$ cat config.mk
export PLATFORM = asap7
export DESIGN_NAME = apb_pack_master_flat
export DESIGN_NICKNAME = d
export VERILOG_FILES = /design/src/rtl/apb_pack_pkg.sv /design/src/rtl/apb_pack_master_if.sv /design/src/rtl/apb_slv_mux.sv /design/src/rtl/apb_pack_master.sv /design/src/flat_wrapper.sv
export SDC_FILE = /design/constraint.sdc
export NUM_CORES = 1
export LEC_CHECK = 0
export BUFFER_PORTS_ARGS = -buffer_cell BUFx2_ASAP7_75t_R
export CAP_MARGIN = 40
export CORE_MARGIN = 0.5
export CORE_UTILIZATION = 46
export CORNER = TC
export DETAILED_ROUTE_END_ITERATION = 10
export GPL_TIMING_DRIVEN = 0
export PLACE_DENSITY = 0.87
export REMOVE_ABC_BUFFERS = 1
export SYNTH_ARGS = -nofsm -noshare
export SYNTH_HDL_FRONTEND = slang
export SYNTH_SLANG_ARGS = --single-unit
$ cat constraint.sdc
# times in ps, capacitances in fF
create_clock -name clk -period 390 [get_ports clk]
set_input_delay 117 -clock clk [delete_from_list [all_inputs] [get_ports clk]]
set_output_delay 117 -clock clk [all_outputs]
set_load 10 [all_outputs]
$ cat src/rtl/apb_pack_pkg.sv
// Shared types and constants for the packet-driven APB3 master.
// Packet layout, FSM state encoding and error response words.
package apb_pack_pkg;

    typedef enum logic [3:0] {
        StIdle,
        StRdCtrl,
        StCapCtrl,
        StChk,
        StRdData,
        StCapData,
        StSetup,
        StAccess,
        StResp
    } state_t;

    localparam int unsigned FLAG_BIT = 0;
    localparam int unsigned WR_BIT   = 1;
    localparam int unsigned SEL_LSB  = 2;
    localparam int unsigned SEL_MSB  = 7;
    localparam int unsigned ADDR_LSB = 8;
    localparam int unsigned SEL_W    = SEL_MSB - SEL_LSB + 1;
    localparam int unsigned ADDR_W   = 32 - ADDR_LSB;

    localparam logic [31:0] ERR_ILLEGAL_SEL = 32'hDEAD_0001;
    localparam logic [31:0] ERR_SEQ         = 32'hDEAD_0002;
    localparam logic [31:0] ERR_TIMEOUT     = 32'hDEAD_0003;
    localparam logic [31:0] ERR_WR_SLVERR   = 32'hDEAD_0004;
    localparam logic [31:0] WR_OK           = 32'h0000_0000;

endpackage

$ cat src/rtl/apb_pack_master_if.sv
// Bus bundle for apb_pack_master: request FIFO, response FIFO and APB fabric.
// master = the packet master's view, slave = the surrounding environment.
interface apb_pack_master_if #(
    parameter int unsigned NUM_SLV = 4
);
    logic                    fifo_empty;
    logic [31:0]             fifo_rdata;
    logic                    fifo_ren;

    logic                    resp_full;
    logic [31:0]             resp_data;
    logic                    resp_vld;
    logic                    resp_err;

    logic [NUM_SLV-1:0]      psel;
    logic                    penable;
    logic                    pwrite;
    logic [31:0]             paddr;
    logic [31:0]             pwdata;
    logic [NUM_SLV*32-1:0]   prdata;
    logic [NUM_SLV-1:0]      pready;
    logic [NUM_SLV-1:0]      pslverr;

    modport master (
        input  fifo_empty, fifo_rdata, resp_full, prdata, pready, pslverr,
        output fifo_ren, resp_data, resp_vld, resp_err, psel, penable, pwrite, paddr, pwdata
    );

    modport slave (
        output fifo_empty, fifo_rdata, resp_full, prdata, pready, pslverr,
        input  fifo_ren, resp_data, resp_vld, resp_err, psel, penable, pwrite, paddr, pwdata
    );

endinterface

$ cat src/rtl/apb_slv_mux.sv
// Decodes the one-hot select field into a slave index and legality flag,
// and steers that slave's prdata/pready/pslverr back to the master.
module apb_slv_mux
    import apb_pack_pkg::*;
#(
    parameter int unsigned NUM_SLV = 4
) (
    input  logic [SEL_W-1:0]      sel_i,
    input  logic [NUM_SLV*32-1:0] prdata_i,
    input  logic [NUM_SLV-1:0]    pready_i,
    input  logic [NUM_SLV-1:0]    pslverr_i,
    output logic                  legal_o,
    output logic [31:0]           rdata_o,
    output logic                  ready_o,
    output logic                  slverr_o
);
    localparam int unsigned IDX_W = $clog2(SEL_W);

    logic [IDX_W-1:0] idx;

    always_comb begin
        idx      = '0;
        legal_o  = 1'b0;
        rdata_o  = '0;
        ready_o  = 1'b0;
        slverr_o = 1'b0;
        // Exact one-hot match only; zero or multi-hot leaves legal_o low.
        for (int i = 0; i < SEL_W; i++) begin
            if (sel_i == SEL_W'(1 << i)) begin
                idx     = IDX_W'(i);
                legal_o = (unsigned'(i) < NUM_SLV);
            end
        end
        for (int i = 0; i < NUM_SLV; i++) begin
            if (legal_o && (idx == IDX_W'(i))) begin
                rdata_o  = prdata_i[32*i +: 32];
                ready_o  = pready_i[i];
                slverr_o = pslverr_i[i];
            end
        end
    end

endmodule

$ cat src/rtl/apb_pack_master.sv
// Packet-driven APB3 master: pops control/data packets, runs one APB transfer on
// the selected slave and pushes read (and optionally write) responses.
module apb_pack_master
    import apb_pack_pkg::*;
#(
    parameter int unsigned NUM_SLV     = 4,
    parameter int unsigned TIMEOUT_CYC = 256,
    parameter int unsigned WR_RESP_EN  = 0,
    parameter int unsigned ERR_CNT_W   = 8
) (
    input  logic                  clk,
    input  logic                  rst_n,
    apb_pack_master_if.master     bus,
    output logic                  busy,
    output logic [ERR_CNT_W-1:0]  err_cnt
);
    localparam int unsigned TMO_W    = (TIMEOUT_CYC > 1) ? $clog2(TIMEOUT_CYC + 1) : 1;
    localparam int unsigned TMO_LAST = (TIMEOUT_CYC == 0) ? 0 : TIMEOUT_CYC - 1;

    state_t               state_q, state_d;
    logic                 write_q, write_d;
    logic [SEL_W-1:0]     sel_q, sel_d;
    logic [ADDR_W-1:0]    addr_q, addr_d;
    logic [31:0]          pwdata_q, pwdata_d;
    logic [31:0]          resp_data_q, resp_data_d;
    logic                 resp_err_q, resp_err_d;
    logic                 resp_vld_q, resp_vld_d;
    logic [NUM_SLV-1:0]   psel_q, psel_d;
    logic                 penable_q, penable_d;
    logic                 fifo_ren_q, fifo_ren_d;
    logic                 busy_q, busy_d;
    logic [ERR_CNT_W-1:0] err_cnt_q, err_cnt_d;
    logic [TMO_W-1:0]     tmo_cnt_q, tmo_cnt_d;
    logic                 err_inc;

    logic                 sel_legal;
    logic [31:0]          mux_rdata;
    logic                 mux_ready;
    logic                 mux_slverr;

    apb_slv_mux #(
        .NUM_SLV (NUM_SLV)
    ) u_slv_mux (
        .sel_i     (sel_q),
        .prdata_i  (bus.prdata),
        .pready_i  (bus.pready),
        .pslverr_i (bus.pslverr),
        .legal_o   (sel_legal),
        .rdata_o   (mux_rdata),
        .ready_o   (mux_ready),
        .slverr_o  (mux_slverr)
    );

    always_comb begin
        state_d     = state_q;
        write_d     = write_q;
        sel_d       = sel_q;
        addr_d      = addr_q;
        pwdata_d    = pwdata_q;
        resp_data_d = resp_data_q;
        resp_err_d  = resp_err_q;
        resp_vld_d  = 1'b0;
        tmo_cnt_d   = tmo_cnt_q;
        err_inc     = 1'b0;

        case (state_q)
            StIdle: begin
                if (!bus.fifo_empty) state_d = StRdCtrl;
            end
            StRdCtrl: state_d = StCapCtrl;
            StCapCtrl: begin
                if (bus.fifo_rdata[FLAG_BIT]) begin
                    err_inc = 1'b1;
                    state_d = StIdle;
                end else begin
                    write_d  = bus.fifo_rdata[WR_BIT];
                    sel_d    = bus.fifo_rdata[SEL_MSB:SEL_LSB];
                    addr_d   = bus.fifo_rdata[31:ADDR_LSB];
                    pwdata_d = '0;
                    state_d  = StChk;
                end
            end
            StChk: begin
                // Writes always consume their data packet, even with an illegal select.
                if (write_q) begin
                    if (!bus.fifo_empty) state_d = StRdData;
                end else if (sel_legal) begin
                    state_d = StSetup;
                end else begin
                    resp_data_d = ERR_ILLEGAL_SEL;
                    resp_err_d  = 1'b1;
                    err_inc     = 1'b1;
                    state_d     = StResp;
                end
            end
            StRdData: state_d = StCapData;
            StCapData: begin
                if (!sel_legal) begin
                    resp_data_d = ERR_ILLEGAL_SEL;
                    resp_err_d  = 1'b1;
                    err_inc     = 1'b1;
                    state_d     = StResp;
                end else if (!bus.fifo_rdata[FLAG_BIT]) begin
                    resp_data_d = ERR_SEQ;
                    resp_err_d  = 1'b1;
                    err_inc     = 1'b1;
                    state_d     = StResp;
                end else begin
                    pwdata_d = {1'b0, bus.fifo_rdata[31:1]};
                    state_d  = StSetup;
                end
            end
            StSetup: begin
                tmo_cnt_d = '0;
                state_d   = StAccess;
            end
            StAccess: begin
                if (mux_ready) begin
                    err_inc = mux_slverr;
                    if (!write_q) begin
                        resp_data_d = mux_rdata;
                        resp_err_d  = mux_slverr;
                        state_d     = StResp;
                    end else if (WR_RESP_EN != 0) begin
                        resp_data_d = mux_slverr ? ERR_WR_SLVERR : WR_OK;
                        resp_err_d  = mux_slverr;
                        state_d     = StResp;
                    end else begin
                        state_d = StIdle;
                    end
                end else if ((TIMEOUT_CYC != 0) && (tmo_cnt_q == TMO_W'(TMO_LAST))) begin
                    resp_data_d = ERR_TIMEOUT;
                    resp_err_d  = 1'b1;
                    err_inc     = 1'b1;
                    state_d     = StResp;
                end else begin
                    tmo_cnt_d = tmo_cnt_q + TMO_W'(1);
                end
            end
            StResp: begin
                if (!bus.resp_full) begin
                    resp_vld_d = 1'b1;
                    state_d    = StIdle;
                end
            end
            default: state_d = StIdle;
        endcase

        err_cnt_d = err_cnt_q;
        if (err_inc && (err_cnt_q != {ERR_CNT_W{1'b1}})) err_cnt_d = err_cnt_q + 1'b1;

        // Outputs are registered images of the next state.
        psel_d     = ((state_d == StSetup) || (state_d == StAccess)) ? sel_q[NUM_SLV-1:0] : '0;
        penable_d  = (state_d == StAccess);
        fifo_ren_d = (state_d == StRdCtrl) || (state_d == StRdData);
        busy_d     = (state_d != StIdle);
    end

    always_ff @(posedge clk or negedge rst_n) begin
        if (!rst_n) begin
            state_q     <= StIdle;
            write_q     <= 1'b0;
            sel_q       <= '0;
            addr_q      <= '0;
            pwdata_q    <= '0;
            resp_data_q <= '0;
            resp_err_q  <= 1'b0;
            resp_vld_q  <= 1'b0;
            psel_q      <= '0;
            penable_q   <= 1'b0;
            fifo_ren_q  <= 1'b0;
            busy_q      <= 1'b0;
            err_cnt_q   <= '0;
            tmo_cnt_q   <= '0;
        end else begin
            state_q     <= state_d;
            write_q     <= write_d;
            sel_q       <= sel_d;
            addr_q      <= addr_d;
            pwdata_q    <= pwdata_d;
            resp_data_q <= resp_data_d;
            resp_err_q  <= resp_err_d;
            resp_vld_q  <= resp_vld_d;
            psel_q      <= psel_d;
            penable_q   <= penable_d;
            fifo_ren_q  <= fifo_ren_d;
            busy_q      <= busy_d;
            err_cnt_q   <= err_cnt_d;
            tmo_cnt_q   <= tmo_cnt_d;
        end
    end

    assign bus.fifo_ren  = fifo_ren_q;
    assign bus.resp_data = resp_data_q;
    assign bus.resp_vld  = resp_vld_q;
    assign bus.resp_err  = resp_err_q;
    assign bus.psel      = psel_q;
    assign bus.penable   = penable_q;
    assign bus.pwrite    = write_q;
    assign bus.paddr     = {8'h00, addr_q};
    assign bus.pwdata    = pwdata_q;
    assign busy          = busy_q;
    assign err_cnt       = err_cnt_q;

endmodule

$ cat src/flat_wrapper.sv
// flat-port wrapper written by rule: the top's interface ports become plain ports
module apb_pack_master_flat import apb_pack_pkg::*;
#(
    parameter int unsigned NUM_SLV     = 4,
    parameter int unsigned TIMEOUT_CYC = 256,
    parameter int unsigned WR_RESP_EN  = 0,
    parameter int unsigned ERR_CNT_W   = 8
)
  (clk, rst_n, busy, err_cnt, bus_fifo_empty, bus_fifo_rdata, bus_resp_full, bus_prdata, bus_pready, bus_pslverr, bus_fifo_ren, bus_resp_data, bus_resp_vld, bus_resp_err, bus_psel, bus_penable, bus_pwrite, bus_paddr, bus_pwdata);
  apb_pack_master_if #(.NUM_SLV(NUM_SLV)) bus_i ();
  input  logic clk;
  input  logic rst_n;
  output logic busy;
  output logic [ERR_CNT_W-1:0] err_cnt;
  input wire logic [$bits(bus_i.fifo_empty)-1:0] bus_fifo_empty;
  input wire logic [$bits(bus_i.fifo_rdata)-1:0] bus_fifo_rdata;
  input wire logic [$bits(bus_i.resp_full)-1:0] bus_resp_full;
  input wire logic [$bits(bus_i.prdata)-1:0] bus_prdata;
  input wire logic [$bits(bus_i.pready)-1:0] bus_pready;
  input wire logic [$bits(bus_i.pslverr)-1:0] bus_pslverr;
  output wire logic [$bits(bus_i.fifo_ren)-1:0] bus_fifo_ren;
  output wire logic [$bits(bus_i.resp_data)-1:0] bus_resp_data;
  output wire logic [$bits(bus_i.resp_vld)-1:0] bus_resp_vld;
  output wire logic [$bits(bus_i.resp_err)-1:0] bus_resp_err;
  output wire logic [$bits(bus_i.psel)-1:0] bus_psel;
  output wire logic [$bits(bus_i.penable)-1:0] bus_penable;
  output wire logic [$bits(bus_i.pwrite)-1:0] bus_pwrite;
  output wire logic [$bits(bus_i.paddr)-1:0] bus_paddr;
  output wire logic [$bits(bus_i.pwdata)-1:0] bus_pwdata;
  assign bus_i.fifo_empty = bus_fifo_empty;
  assign bus_i.fifo_rdata = bus_fifo_rdata;
  assign bus_i.resp_full = bus_resp_full;
  assign bus_i.prdata = bus_prdata;
  assign bus_i.pready = bus_pready;
  assign bus_i.pslverr = bus_pslverr;
  assign bus_fifo_ren = bus_i.fifo_ren;
  assign bus_resp_data = bus_i.resp_data;
  assign bus_resp_vld = bus_i.resp_vld;
  assign bus_resp_err = bus_i.resp_err;
  assign bus_psel = bus_i.psel;
  assign bus_penable = bus_i.penable;
  assign bus_pwrite = bus_i.pwrite;
  assign bus_paddr = bus_i.paddr;
  assign bus_pwdata = bus_i.pwdata;
  apb_pack_master #(.NUM_SLV(NUM_SLV), .TIMEOUT_CYC(TIMEOUT_CYC), .WR_RESP_EN(WR_RESP_EN), .ERR_CNT_W(ERR_CNT_W)) u_core (.clk(clk), .rst_n(rst_n), .bus(bus_i), .busy(busy), .err_cnt(err_cnt));
endmodule
==> results of run 1 <==
[cell families after synthesis]
family	count (synthesis)	synth area share, %
AND/OR/NAND/NOR	152	14.1
XOR/XNOR	2	0.338
flip-flops	124	47.3
AO/OA/AOI/OAI	247	27.8
other	2	0.0881
buffers and inverters	186	10.4
[registers in the layout, indices dropped and copies added (netlist names)]
name	count
u_core.bus.pwdata	31
u_core.bus.pwrite	1
u_core.bus.fifo_ren	1
u_core.tmo_cnt_q	9
u_core.busy	1
u_core.bus.psel	4
u_core.bus.penable	1
u_core.bus.resp_data	32
u_core.state_q	4
u_core.sel_q	6
u_core.bus.resp_err	1
u_core.err_cnt	8
u_core.addr_q	24
u_core.bus.resp_vld	1
[per-layer routing]
metal	share of wire [%]	vias up
M4	17	117
M6	0	0
M3	48	718
M1	-	3087
M2	33	4378
M5	2.9	0
M7	0	-
[where the power goes]
group | switching (uW) | internal [uW]
Combinational | 762 | 410
Sequential | 99.9 | 489
Clock | 157 | 226
[final cells by class]
| type | instances | area, um2 | share of cell area, % |
|---|---|---|---|
| Clock buffer | 24 | 4.21 | 3.14 |
| Clock inverter | 8 | 0.714 | 0.533 |
| Inverter | 125 | 5.51 | 4.11 |
| Multi-Input combinational cell | 403 | 42.6 | 31.8 |
| Sequential cell | 124 | 47.0 | 35.1 |
| Tap cell | 108 | 3.15 | 2.35 |
| Tie cell | 133 | 5.82 | 4.34 |
| Timing Repair Buffer | 308 | 25.0 | 18.7 |
[placed cells by master (no fill, tap or decap), types with 10 or more instances in the layout]
| cell | instances |
|---|---|
| AND3x1 | 40 |
| AO21x1 | 111 |
| AO222x2 | 32 |
| AOI21x1 | 45 |
| BUFx10 | 20 |
| BUFx2 | 279 |
| BUFx3 | 15 |
| BUFx6f | 10 |
| DFFASRHQNx1 | 124 |
| INVx1 | 124 |
| NAND2x1 | 25 |
| NOR2x1 | 40 |
| OA21x2 | 34 |
| OAI21x1 | 12 |
| OR3x1 | 13 |
| TIEHIx1 | 124 |
[worst min path at each step]
stage	to
after floorplan	u_core.err_cnt[7]
after global placement	u_core.err_cnt[7]
after detailed placement	u_core.err_cnt[7]
after CTS	u_core.bus.pwdata[9]
after global routing	u_core.bus.pwdata[9]
final	u_core.bus.pwdata[13]
[through the flow]
step                power [uW]  TNS, ps  area, um2  util [%]  setup slack (ps)
floorplan                 1470    -6801        100         -              -129
global placement          1690   -14235        124      57.9              -196
detailed placement        1720    -3426        127      59.5             -74.1
CTS                       2140        0        134      62.6              2.35
global route              2210   -0.251        134      62.8            -0.249
finish                    2140        0        134      62.8              6.57
[what timing repair did]
item                       4_1_cts  5_1_grt
setup endpoints to repair       86       45
setup buffers                   17        0
gates resized for setup          5        4
pin swaps                        1        1
cloned                           1        1
==> qor.txt, run 1 <==
CTS tree = built
Clk buf depth = 2
Grt M2 use = 26.3%
FILL cells = 1109
Crit share post-route = 98.3%
CP Buf/Inv Count = 2
Reg2Reg Setup Slack = 7 ps
DRT iter0 DRCs = 215
Sequential area share after synthesis = 47.3%
CP max-delay cell = DFFASRHQNx1
P_leak = 0.109 uW
Die Y-Extent = 15.7 um
M3 Use GR = 23.5%
IO buf count = 276
CP max FO = 24
Cell Rows = 54
WL M4 = 409 um
Critical Path Start = u_core.sel_q[0]
Starting Density = 46.5%
Clk_skew = 5.01 ps
CP delay by family, top = compound AO/OA/AOI/OAI gates
CP startpoint kind = flip-flop
Final Max Slew Viols = 0
Vias per cell = 6.73
Hold_buf cts = 0
Area grow syn2layout = 34.9%
Worst R2R Path Depth = 9
Diodes inserted = 0
Clock latency on the worst-skew pair = 83 ps
GR peak layer = M2
WL per Instance = 1.98 um
Crit end category = flip-flop
CTS H-tree depth = 4
Share of the synthesized area in the top cell type = 47.3%
Vias = 8300
Die width = 15.7 um
Ys flop type = DFFASRHQNx1
Biggest area consumer among synthesized cells = DFFASRHQNx1
Top post-synthesis cells by count = 124 x DFFASRHQNx1, 124 x INVx1, 111 x AO21x1, 46 x BUFx2, 45 x AOI21x1
TritonCTS buffer count = 17
Reg2reg end = u_core.bus.resp_data[11]
Post-Syn Area = 99.3 um2
Max Clk Rate = 2.61 GHz
Post-synthesis cell count = 713
GR Util M4 = 5.86%
Critical Path, Cell by Cell = AND3x1 -> AND4x2 -> AO221x2 -> OR3x1 -> AO31x2 -> BUFx16f -> BUFx16f -> AOI21x1 -> AOI21x1
Vias in the first global route = 7753
Slew @ Worst Pin = 141 ps
Final Non-Filler Cells = 1233
CP endpoint = u_core.bus.resp_data[11]
Max Cap Viol = 0
DPL Wire Length = 1.79 mm
Status = finished, final reports clean
First-pass GRT wire length = 3.76 mm
Ys Warns = 1
Reg clk slew, reported paths = 16 ps
Reg2reg start = u_core.sel_q[0]
Top cells by area, synth = DFFASRHQNx1 47%, AO21x1 9.8%, AO222x2 5.6%, INVx1 5.5%, AOI21x1 5.3%
Total Wirelength = 2.44 mm
DRT antenna net count = 0
I/O Pins = 286
Netlist cell types = 38
Clk sinks = 124
PD cells = 16000 nW/um2
Fraction of registers with async set/reset = 100%
WL M3 = 1.16 mm
Root Driver = BUFx4
Drt first pass iters = 4
WHS = 37.3 ps
VDD IR max = 4.71 mV
Syn Area/Cell = 0.139 um2
Crit-path max cell delay = 71 ps
Seq cells post-synth = 124
CORE AREA = 213 um2
Worst Hold Class = in2async
Kind of critical path = reg2reg
Routability cong. = 0.561
Drt drc = 0
Total track usage = 11.8%
WP data required = 451 ps
Share of cells above drive strength 1 = 38.4%
CP Depth = 9
Placed Cells = 1182
Pin count of the biggest net entering global routing = 59
Die ar. = 246 um2
Nets = 1284
Slew HR = 56.0%
Crit path time final = 383 ps
Hold Vio Cnt, Final = 0
Final setup fails = 0
CP arrival = 445 ps
Grt ovf = 0
M2 Wirelength = 798 um
Power figures use the tool's default switching activity.
==> inputs of run 2 (changes only) <==
- CORE_UTILIZATION: 46 -> 47
- CTS_BUF_LIST: unset -> BUFx4_ASAP7_75t_R BUFx8_ASAP7_75t_R
- PLACE_DENSITY: 0.87 -> 0.89
==> qor.txt, run 2 (same netlist as run 1, synthesis figures left out) <==
PD cells = 15800 nW/um2 (-1.5%)
Slew @ Worst Pin = 134 ps (-6.60 ps)
Core Util, Final = 65.0% (+2.2 points)
Final Max Slew Viols = 0 (unchanged)
CORE AREA = 207 um2 (-2.9%)
CTS tree = built
Nets = 1292 (+0.62%)
Clk_skew = 4.54 ps (-0.466 ps)
Critical Path, Cell by Cell = BUFx3 -> XNOR2x2 -> AO211x2 -> AND2x2 -> OAI21x1 -> AND3x2 -> AND3x1 -> AO21x1
First-pass GRT wire length = 3.89 mm (+3.5%)
Largest register FFs = 32 (unchanged)
Reg clk slew, reported paths = 17 ps (about the same)
Die ar. = 241 um2 (-2.0%)
CTS H-tree depth = 4 (unchanged)
Grt ovf = 0 (unchanged)
Drt first pass iters = 4 (unchanged)
Final setup fails = 0 (unchanged)
Hold_buf cts = 0 (unchanged)
Reg2reg start = u_core.sel_q[2]
Worst Hold Class = in2async
Max Clk Rate = 2.59 GHz (-0.80%)
Die width = 15.5 um (-1.0%)
VDD IR max = 4.93 mV (+4.6%)
Clk buf depth = 2 (unchanged)
Die Y-Extent = 15.5 um (-1.0%)
Status = finished, final reports clean
Reg2Reg Setup Slack = 3 ps (-3 ps)
Worst R2R Path Depth = 8 (-1)
WHS = 55.3 ps (+18.0 ps)
DRT iter0 DRCs = 223 (+3.7%)
Hold Vio Cnt, Final = 0 (unchanged)
Diodes inserted = 0 (unchanged)
Reg2reg end = u_core.bus.pwdata[10]
Max Cap Viol = 0 (unchanged)
Area grow syn2layout = 35.5%
Crit-path max cell delay = 78 ps (+7 ps)
FILL cells = 1094 (-1.4%)
Clock latency on the worst-skew pair = 77 ps (-5 ps)
M2 Wirelength = 796 um (-0.25%)
CP max FO = 31 (+29%)
Kind of critical path = reg2reg
Commonest cells after routing, fill and taps aside = 275 x BUFx2, 124 x INVx1, 124 x DFFASRHQNx1, 124 x TIEHIx1, 111 x AO21x1
Drt drc = 0 (unchanged)
Vias in the first global route = 7843 (+1.2%)
Slew HR = 58.1% (+2.1 points)
DPL Wire Length = 1.86 mm (+3.8%)
Clk sinks = 124 (unchanged)
Root Driver = BUFx4
WL M4 = 436 um (+6.6%)
P_leak = 0.111 uW (+1.7%)
Starting Density = 48.0% (+1.4 points)
Crit end category = flip-flop
IO buf count = 276 (unchanged)
Most common cell after layout, fill and taps aside = BUFx2
Routability cong. = 0.574 (+2.4%)
TritonCTS buffer count = 17 (unchanged)
DRT antenna net count = 0 (unchanged)
I/O Pins = 286 (unchanged)
Vias = 8484 (+2.2%)
CP max-delay cell = AND3x2
WL M3 = 1.22 mm (+4.9%)
Total track usage = 12.5% (+0.71 points)
Total Wirelength = 2.54 mm (+4.0%)
Vias per cell = 6.85 (+1.8%)
CP startpoint kind = flip-flop
CP arrival = 444 ps (about the same)
WL per Instance = 2.05 um (+3.6%)
Share of cells above drive strength 1 = 38.9% (+0.47 points)
Crit path time final = 387 ps (+3.09 ps)
Pin count of the biggest net entering global routing = 48 (-19%)
Crit share post-route = 99.1% (+0.79 points)
Cell Rows = 53 (-1.9%)
WP data required = 448 ps (-4 ps)
run 2: stage by stage:
stage / setup slack [ps] / setup TNS [ps] / cells / total power, uW / area (um2)
floorplan: -129 / -6801 / 783 / 1470 / 100
global placement: -196 / -14051 / 1165 / 1690 / 123
detailed placement: -97.4 / -4473 / 1179 / 1720 / 127
CTS: 0.0456 / 0 / 1229 / 2100 / 133
global route: -1.26 / -1.38 / 1238 / 2180 / 135
finish: 3.48 / 0 / 1238 / 2120 / 135
run 2: worst max-delay path by stage:
stage | startpoint | endpoint | cells past startpoint
6_report | u_core.sel_q[2] | u_core.bus.pwdata[10] | 8
5_1_grt | u_core.sel_q[4] | u_core.err_cnt[6] | 9
4_1_cts | u_core.sel_q[4] | u_core.err_cnt[6] | 9
3_5_place_dp | u_core.sel_q[1] | u_core.bus.resp_data[17] | 10
3_3_place_gp | u_core.sel_q[1] | u_core.bus.resp_data[17] | 7
2_1_floorplan | u_core.sel_q[1] | u_core.bus.resp_data[0] | 6
run 2: what timing repair did:
| action | 4_1_cts | 5_1_grt |
|---|---|---|
| resized for setup | 7 | 3 |
| cloned | 2 | 3 |
| setup endpoints to repair | 86 | 50 |
| setup buffers | 17 | 6 |
| pin swaps | 2 | 3 |
run 2: area by class of cell:
class	count	area (um2)	area share (%)
tap	106	3.09	2.30
multi-input combinational	403	42.6	31.6
inverter	125	5.51	4.09
clock inverter	9	0.758	0.563
timing repair buffer	316	26.1	19.4
sequential	124	47.0	34.9
clock buffer	22	3.70	2.75
tie	133	5.82	4.32
run 2: metal layers:
layer	global-route usage, %	vias up	part of all wire [%]
M2	27.1	4507	31
M4	6.33	99	17
M6	0	0	0
M1	-	3101	-
M7	0	-	0
M3	25.1	777	48
M5	3.11	0	3.4
run 2: power breakdown:
| part | total [uW] | internal, uW | switching [uW] |
|---|---|---|---|
| registers | 591 | 488 | 103 |
| clock network | 340 | 191 | 149 |
| logic | 1190 | 420 | 769 |
run 2: worst max-delay path, delay by kind of cell, from the launching register on:
kind            cells  cell delay [ps]
simple gates        3              144
compound gates      3               71
flops               1               64
xor+xnor            1               39
buf+inv             1               31
==> inputs of run 3 (changes only) <==
- CORE_UTILIZATION: 47 -> 48
- PLACE_DENSITY: 0.89 -> 0.9
- SYNTH_HIERARCHICAL: unset -> 1
- SYNTH_MINIMUM_KEEP_SIZE: unset -> 0
==> qor.txt, run 3 <==
Seq cells post-synth = 124 (unchanged)
Pin count of the biggest net entering global routing = 49 (+2.1%)
Switch Pwr = 197 uW (-81%)
Kind of critical path = reg2reg
Drt drc = 0 (unchanged)
Total power = 622 uW (-71%)
Status = finished, violations left
Cell Rows = 53 (unchanged)
Grt ovf = 0 (unchanged)
Most common cell after layout, fill and taps aside = BUFx2
Setup_tns = -710 ps (-710 ps)
Post-synthesis cell count = 725 (+1.7%)
Area grow syn2layout = 37.5%
Crit end category = flip-flop
Clk sinks = 124 (unchanged)
Final Non-Filler Cells = 1283 (+3.6%)
WL per Instance = 2.32 um (+13%)
Worst R2R Path Depth = 11 (+3)
Pint = 425 uW (-61%)
Final setup fails = 48 (+48)
Starting Density = 48.9% (+0.98 points)
Fraction of registers with async set/reset = 100% (unchanged)
CTS H-tree depth = 4 (unchanged)
Total track usage = 14.6% (+2.1 points)
Ys Warns = 34 (+33)
Ys flop type = DFFASRHQNx1
Post-Syn Area = 101 um2 (+1.7%)
Routability cong. = 0.617 (+7.5%)
Reg clk slew, reported paths = 17 ps (about the same)
WHS = 49.9 ps (-5.42 ps)
Die Y-Extent = 15.5 um (-0.21%)
Reg2reg end = u_core/bus.resp_data[1]
Logic pwr share = 9.1% (-47 points)
Final Max Slew Viols = 0 (unchanged)
Placed Cells = 1182 (+0.25%)
CP max FO = 4 (-87%)
CP arrival = 468 ps (+24 ps)
DRT antenna net count = 0 (unchanged)
Crit share post-route = 105% (+6.1 points)
DRT iter0 DRCs = 329 (+48%)
DPL Wire Length = 1.77 mm (-5.2%)
Reg2Reg Setup Slack = -20 ps (-24 ps)
Largest register FFs = 32 (unchanged)
TritonCTS buffer count = 17 (unchanged)
Vias per cell = 7.38 (+7.7%)
Diodes inserted = 0 (unchanged)
FILL cells = 1040 (-4.9%)
Nets = 1337 (+3.5%)
Top cells by area, synth = DFFASRHQNx1 47%, AO21x1 6.5%, INVx1 6.2%, AO221x2 4.8%, OR4x1 4.1%
Total Wirelength = 2.97 mm (+17%)
Drt first pass iters = 4 (unchanged)
Slew @ Worst Pin = 143 ps (+8.50 ps)
Vias = 9472 (+12%)
Die width = 15.5 um (-0.21%)
Share of cells above drive strength 1 = 43.6% (+4.7 points)
Clk_skew = 4.82 ps (+0.276 ps)
VDD IR max = 2.51 mV (-49%)
CTS tree = built
WP data required = 448 ps (about the same)
Top post-synthesis cells by count = 142 x INVx1, 124 x DFFASRHQNx1, 75 x AO21x1, 41 x OR4x1, 40 x AND3x1
Hold_buf cts = 0 (unchanged)
Share of the synthesized area in the top cell type = 46.5% (-0.78 points)
Sequential power share = 37.9% (+10 points)
PD cells = 4480 nW/um2 (-72%)
Sw frac = 31.7% (-16 points)
Biggest area consumer among synthesized cells = DFFASRHQNx1
Vias in the first global route = 8894 (+13%)
RSZ-0062 raised after global routing = true
Sequential area share after synthesis = 46.5% (-0.78 points)
Max Clk Rate = 2.44 GHz (-5.8%)
Max Cap Viol = 0 (unchanged)
Clock share of power = 53.1% (+37 points)
First-pass GRT wire length = 4.44 mm (+14%)
P_leak = 0.134 uW (+21%)
CORE AREA = 206 um2 (-0.37%)
Crit path time final = 410 ps (+23.7 ps)
Slew HR = 55.5% (-2.7 points)
Clk buf depth = 2 (unchanged)
Commonest cells after routing, fill and taps aside = 275 x BUFx2, 134 x INVx1, 124 x DFFASRHQNx1, 124 x TIEHIx1, 74 x AO21x1
Worst setup margin = -20.2 ps (-23.7 ps)
Worst Hold Class = in2async
Die ar. = 240 um2 (-0.41%)
Reg2reg start = u_core/sel_q[3]
Syn Area/Cell = 0.139 um2 (about the same)
IO buf count = 276 (unchanged)
Root Driver = BUFx4
Most common cell in the synthesized netlist = INVx1
Hold Vio Cnt, Final = 0 (unchanged)
Failing checks = negative setup slack
CP startpoint kind = flip-flop
Clock latency on the worst-skew pair = 78 ps (about the same)
I/O Pins = 286 (unchanged)
Dpl ws = -343 ps (-245 ps)
Netlist cell types = 44 (+16%)
[run 3: cell types whose count changed after synthesis, sizes merged, moves of 32 or more]
cell   change
AO21      -36
AO221     +32
AO32      +33
AOI21     -41
OR4       +40
[run 3: power by group through the flow]
stage	Clock [uW]	Combinational, uW	Sequential, uW
5_1_grt	343	59.0	235
6_report	330	56.4	236
2_1_floorplan	0	14.4	242
3_5_place_dp	0	55.1	242
3_3_place_gp	0	51.6	243
4_1_cts	329	55.3	236
[run 3: worst max path at each step]
stage | start | end | slack [ps]
after floorplan | u_core/sel_q[1] | u_core/bus.resp_data[16] | -225
after global placement | u_core/sel_q[1] | u_core/bus.resp_data[16] | -334
after detailed placement | u_core/sel_q[1] | u_core/bus.resp_data[16] | -343
after CTS | u_core/sel_q[0] | u_core/bus.resp_data[23] | -17
after global routing | u_core/sel_q[2] | u_core/bus.resp_data[1] | -25
final | u_core/sel_q[3] | u_core/bus.resp_data[1] | -20
[run 3: repair_timing]
| item | CTS | global route |
|---|---|---|
| setup endpoints to repair | 92 | 69 |
| gates cloned | 13 | 0 |
| pin swaps | 21 | 8 |
| setup buffers | 46 | 11 |
| resized for setup | 33 | 4 |
[run 3: through the flow]
step                      utilization (%)  area, um2
after global routing                 67.3        139
final                                67.3        139
after floorplan                         -        101
after global placement               60.3        124
after detailed placement             61.0        126
after CTS                            66.7        138
[run 3: critical path: stages (launching register included)]
cell	delay, ps
DFFASRHQNx1	66
INVx2	20
NOR2x2	17
AND2x6	27
AO32x1	32
AO221x2	44
AND5x2	29
OR5x2	63
BUFx3	27
NOR2x2	16
BUFx3	26
AO21x1	20
[run 3: area by class of cell]
class / count / area (um2) / share of cell area, %
clock buffers: 18 / 3.00 / 2.16
clock inverters: 13 / 1.17 / 0.840
inverters: 145 / 6.55 / 4.71
multi-input cells: 405 / 44.8 / 32.2
flip-flops and latches: 124 / 47.0 / 33.9
well taps: 106 / 3.09 / 2.23
tie cells: 133 / 5.82 / 4.19
repair buffers: 339 / 27.5 / 19.8
[run 3: logic make-up after synthesis]
kind of cell           count (synthesis)  synth area share (%)
XOR/XNOR                               7                  1.17
other                                  2                0.0866
AND/OR/NAND/NOR                      184                  17.6
buffers and inverters                206                  11.7
flip-flops                           124                  46.5
AO/OA/AOI/OAI                        202                  22.9
[run 3: routing by layer]
metal | track usage [%] | vias to the layer above | wire, um
M2 | 31.1 | 4877 | 866
M6 | 0 | 0 | 8
M3 | 28.1 | 1064 | 1400
M5 | 5.31 | 10 | 164
M4 | 7.64 | 245 | 538
M7 | 0 | - | 0
M1 | - | 3276 | -
